`src/rtl/compare_codes.sv`:
```
// rtl/compare_codes.sv - passcode comparator: descrambles the stored code and registers per-digit/overall match
module compare_codes #(
  parameter int                    NUM_DIGITS  = 4,
  parameter logic [4*NUM_DIGITS-1:0] STORED_MASK = 16'h2130
) (
  input  logic                    clk,
  input  logic                    rst,
  input  logic [4*NUM_DIGITS-1:0] input_code,
  input  logic [4*NUM_DIGITS-1:0] stored_code,
  output logic                    match,
  output logic [NUM_DIGITS-1:0]   digit_match
);

  // A mask that is not a permutation would leave some logical digit undefined,
  // so such a configuration never reports a match.
  function automatic bit mask_is_perm(input logic [4*NUM_DIGITS-1:0] mask);
    bit [NUM_DIGITS-1:0] seen;
    int                  idx;
    seen         = '0;
    mask_is_perm = 1'b1;
    for (int k = 0; k < NUM_DIGITS; k++) begin
      idx = int'(mask[4*k +: 4]);
      if (idx >= NUM_DIGITS) begin
        mask_is_perm = 1'b0;
      end else if (seen[idx]) begin
        mask_is_perm = 1'b0;
      end else begin
        seen[idx] = 1'b1;
      end
    end
  endfunction

  localparam bit PERM_OK = mask_is_perm(STORED_MASK);

  logic [4*NUM_DIGITS-1:0] descrambled;
  logic [NUM_DIGITS-1:0]   digit_eq;

  always_comb begin
    descrambled = '0;
    for (int k = 0; k < NUM_DIGITS; k++) begin
      if (int'(STORED_MASK[4*k +: 4]) < NUM_DIGITS) begin
        descrambled[4*int'(STORED_MASK[4*k +: 4]) +: 4] = stored_code[4*k +: 4];
      end
    end
  end

  // Every digit is evaluated each cycle; no early exit on the first mismatch.
  always_comb begin
    digit_eq = '0;
    for (int i = 0; i < NUM_DIGITS; i++) begin
      digit_eq[i] = (input_code[4*i +: 4] == descrambled[4*i +: 4]) &&
                    (input_code[4*i +: 4] <= 4'd9) &&
                    (descrambled[4*i +: 4] <= 4'd9);
    end
  end

  always_ff @(posedge clk) begin
    if (rst || !PERM_OK) begin
      match       <= 1'b0;
      digit_match <= '0;
    end else begin
      match       <= &digit_eq;
      digit_match <= digit_eq;
    end
  end

endmodule

```
`config.mk`:
```
export PLATFORM = ihp-sg13g2
export DESIGN_NAME = compare_codes
export DESIGN_NICKNAME = d
export VERILOG_FILES = /design/src/rtl/compare_codes.sv
export SDC_FILE = /design/constraint.sdc
export NUM_CORES = 1
export LEC_CHECK = 0
export ABC_AREA = 1
export BUFFER_PORTS_ARGS = -buffer_cell sg13g2_buf_2
export CAP_MARGIN = 25
export CORE_AREA = 25 25 88 91
export DETAILED_ROUTE_END_ITERATION = 12
export DIE_AREA = 0 0 113 116
export PLACE_DENSITY = 0.42
export SLEW_MARGIN = 10
export SYNTH_ARGS = -nofsm -noshare
export SYNTH_HDL_FRONTEND = slang
export SYNTH_SLANG_ARGS = --single-unit
```
`constraint.sdc`:
```
create_clock -name clk -period 0.8 [get_ports clk]
set_input_delay 0.08 -clock clk [delete_from_list [all_inputs] [get_ports clk]]
set_output_delay 0.08 -clock clk [all_outputs]
set_load 0.01 [all_outputs]
```
==> results.sh <==
export IMPL_status="completed"
export IMPL_yosysMostFrequentCell="nand2_1"
export IMPL_hold_class="input port to register"
export IMPL_io_pins=39
export IMPL_die_y_um=116
export IMPL_ys_types=17
export IMPL_die_area_um2=13100
export IMPL_stdcell_area_um2=1230
export IMPL_taps=0
export IMPL_path_max_fanout=3
export IMPL_drv_fanout=0
export IMPL_core_um2=4010
export IMPL_fin_crit_ns=0.529
export IMPL_fin_ws_ns=0.271
export IMPL_grt_pass1_vias=602
export IMPL_tritoncts="done"
export IMPL_gp_congestion=0.531
export IMPL_crit_path_end_kind="register"
export IMPL_ir_drop_uv=1440
export IMPL_synth_top_area_share_pct=29.7
export IMPL_cts_sinks=5
export IMPL_tns_ns=0
export IMPL_dr_wl_metal3_um=967
export IMPL_final_nets=153
export IMPL_syn_instance_count=72
export IMPL_syn_to_final_growth_pct=49.2
export IMPL_wl_per_cell_um=19.4
export IMPL_powerDensity_nw_per_um2=511
export IMPL_antenna_found_initial=0
export IMPL_dp_slack_ns=0.123
export IMPL_ys_flop_type="dfrbpq_1"
export IMPL_crit_required_ns=0.82
export IMPL_dpl_cell_area_um2=1200
export IMPL_htreeDepth=1
export IMPL_vias_per_cell=4.10
export IMPL_grt_overflow_total=0
export IMPL_netlist_top_cells_count="28 x nand2_1, 8 x inv_1, 6 x xnor2_1"
export IMPL_clk_path_buf_depth=2
export IMPL_hpwlAfterDp_um=2140
export IMPL_vias=484
export IMPL_ys_seq_elements=5
export IMPL_wirelength_um=2290
export IMPL_grt_pass1_wl_um=3550
export IMPL_max_slew_margin_pct=95.7
export IMPL_syn_avg_cell_area_um2=11.5
export IMPL_cts_resized=0
export IMPL_whs_path_depth=2
export IMPL_route_detailed_drc=0
export IMPL_grt_max_degree=4
export IMPL_path_class="input port to register"
export IMPL_first_pass_iters=2
export IMPL_syn_area_um2=826
export IMPL_slew_violations=0
export IMPL_fp_dieW_um=113
export IMPL_tightest_slew_ns=0.107
export IMPL_io_buffers=38
export IMPL_drt_iter0_drc=13
export IMPL_fmax_mhz=1890
export IMPL_post_cts_repair_setup_buffers=0
export IMPL_p_leak_uw=0.174
export IMPL_rsz0062_at_grt="false"
export IMPL_antenna_left=0
export IMPL_ctsHoldBuffers=0
export IMPL_ys_seq_area_share_pct=29.7
export IMPL_yosys_area_top_type="dfrbpq_1"
export IMPL_top_layer="Metal3"
export IMPL_clk_pin_slew_ns=0.04
export IMPL_arrival_ns=0.55
export IMPL_drive_gt1_share_pct=44.1
export IMPL_cts_inserted_buffers=3
export IMPL_diodes=0
export IMPL_ys_warn_count=1
export IMPL_num_fill_cells=303
export IMPL_critPathLaunchType="input port"
export IMPL_routedLengthmetal2_um=1320
export IMPL_row_count=17
export IMPL_maxCapViolations=0
export IMPL_initial_core_util_pct=20.6
export IMPL_setup_violations=0
export IMPL_cts_root_buf="buf_2"
export IMPL_metal4_wirelength_um=0
export IMPL_post_route_period_util_pct=66.1
export IMPL_synth_area_top_cells="dfrbpq_1 30%, nand2_1 25%, xnor2_1 11%"
export IMPL_grt_usage_pct=2.56
export IMPL_final_hold_viol_count=0
==> area by class of cell <==
| cell class | count | area [µm²] | share of cell area, % |
|---|---|---|---|
| Tie cell | 5 | 36.3 | 2.95 |
| Clock buffer | 3 | 27.2 | 2.21 |
| Multi-Input combinational cell | 54 | 497 | 40.4 |
| Sequential cell | 5 | 245 | 19.9 |
| Inverter | 12 | 76.2 | 6.19 |
| Clock inverter | 1 | 5.44 | 0.442 |
| Timing Repair Buffer | 38 | 345 | 28.0 |
==> power breakdown <==
part           internal (µW)  switching (µW)  total (µW)
Combinational           83.2            64.3         147
Clock                   77.1            59.6         137
Sequential               344           0.605         345
Total                    504             124         629
==> metrics by stage <==
step	total power [µW]	utilization (%)	hold WS (ns)	cells
4_1_cts	636	30.7	0.0579	118
3_3_place_gp	496	29.9	0.213	114
3_5_place_dp	497	29.9	0.210	114
5_1_grt	672	30.7	0.0557	118
6_report	629	30.7	0.0617	118
2_1_floorplan	419	-	0.139	76
==> registers in the layout, summed over array words and instances, names as in the netlist <==
signal       count
digit_match      4
match            1
==> final timing paths <==
check,startpoint,endpoint,slack (ns)
worst max-delay path,rst,match,0.27
worst min-delay path,rst,digit_match[0],0.06
==> critical path: stages <==
cell,delay (ns)
buf_2,0.06
inv_1,0.06
nand3_1,0.11
nor3_2,0.14
nand2_2,0.06
nor2_2,0.04
==> cells in the final DEF (no fill, tap or decap), drive strengths merged <==
cell    count
inv        13
and2        2
nor3        2
tiehi       5
dfrbpq      5
a21oi       1
xnor2       6
buf        41
nor2b       2
xor2        2
nor2        6
nand3       3
nand2      30
==> cells by family after synthesis <==
family,count (synthesis),synth area share [%]
other cells,1,0.879
simple gates,45,45.1
compound gates,1,1.10
xor+xnor,8,14.1
buf+inv,12,9.23
flops,5,29.7
==> routing by layer <==
| layer | GRT usage, % | vias to the layer above |
|---|---|---|
| Metal5 | 0 | - |
| Metal4 | 0 | 0 |
| Metal3 | 4.28 | 0 |
| Metal2 | 6.12 | 184 |
| Metal1 | - | 300 |
Power figures use the tool's default switching activity.
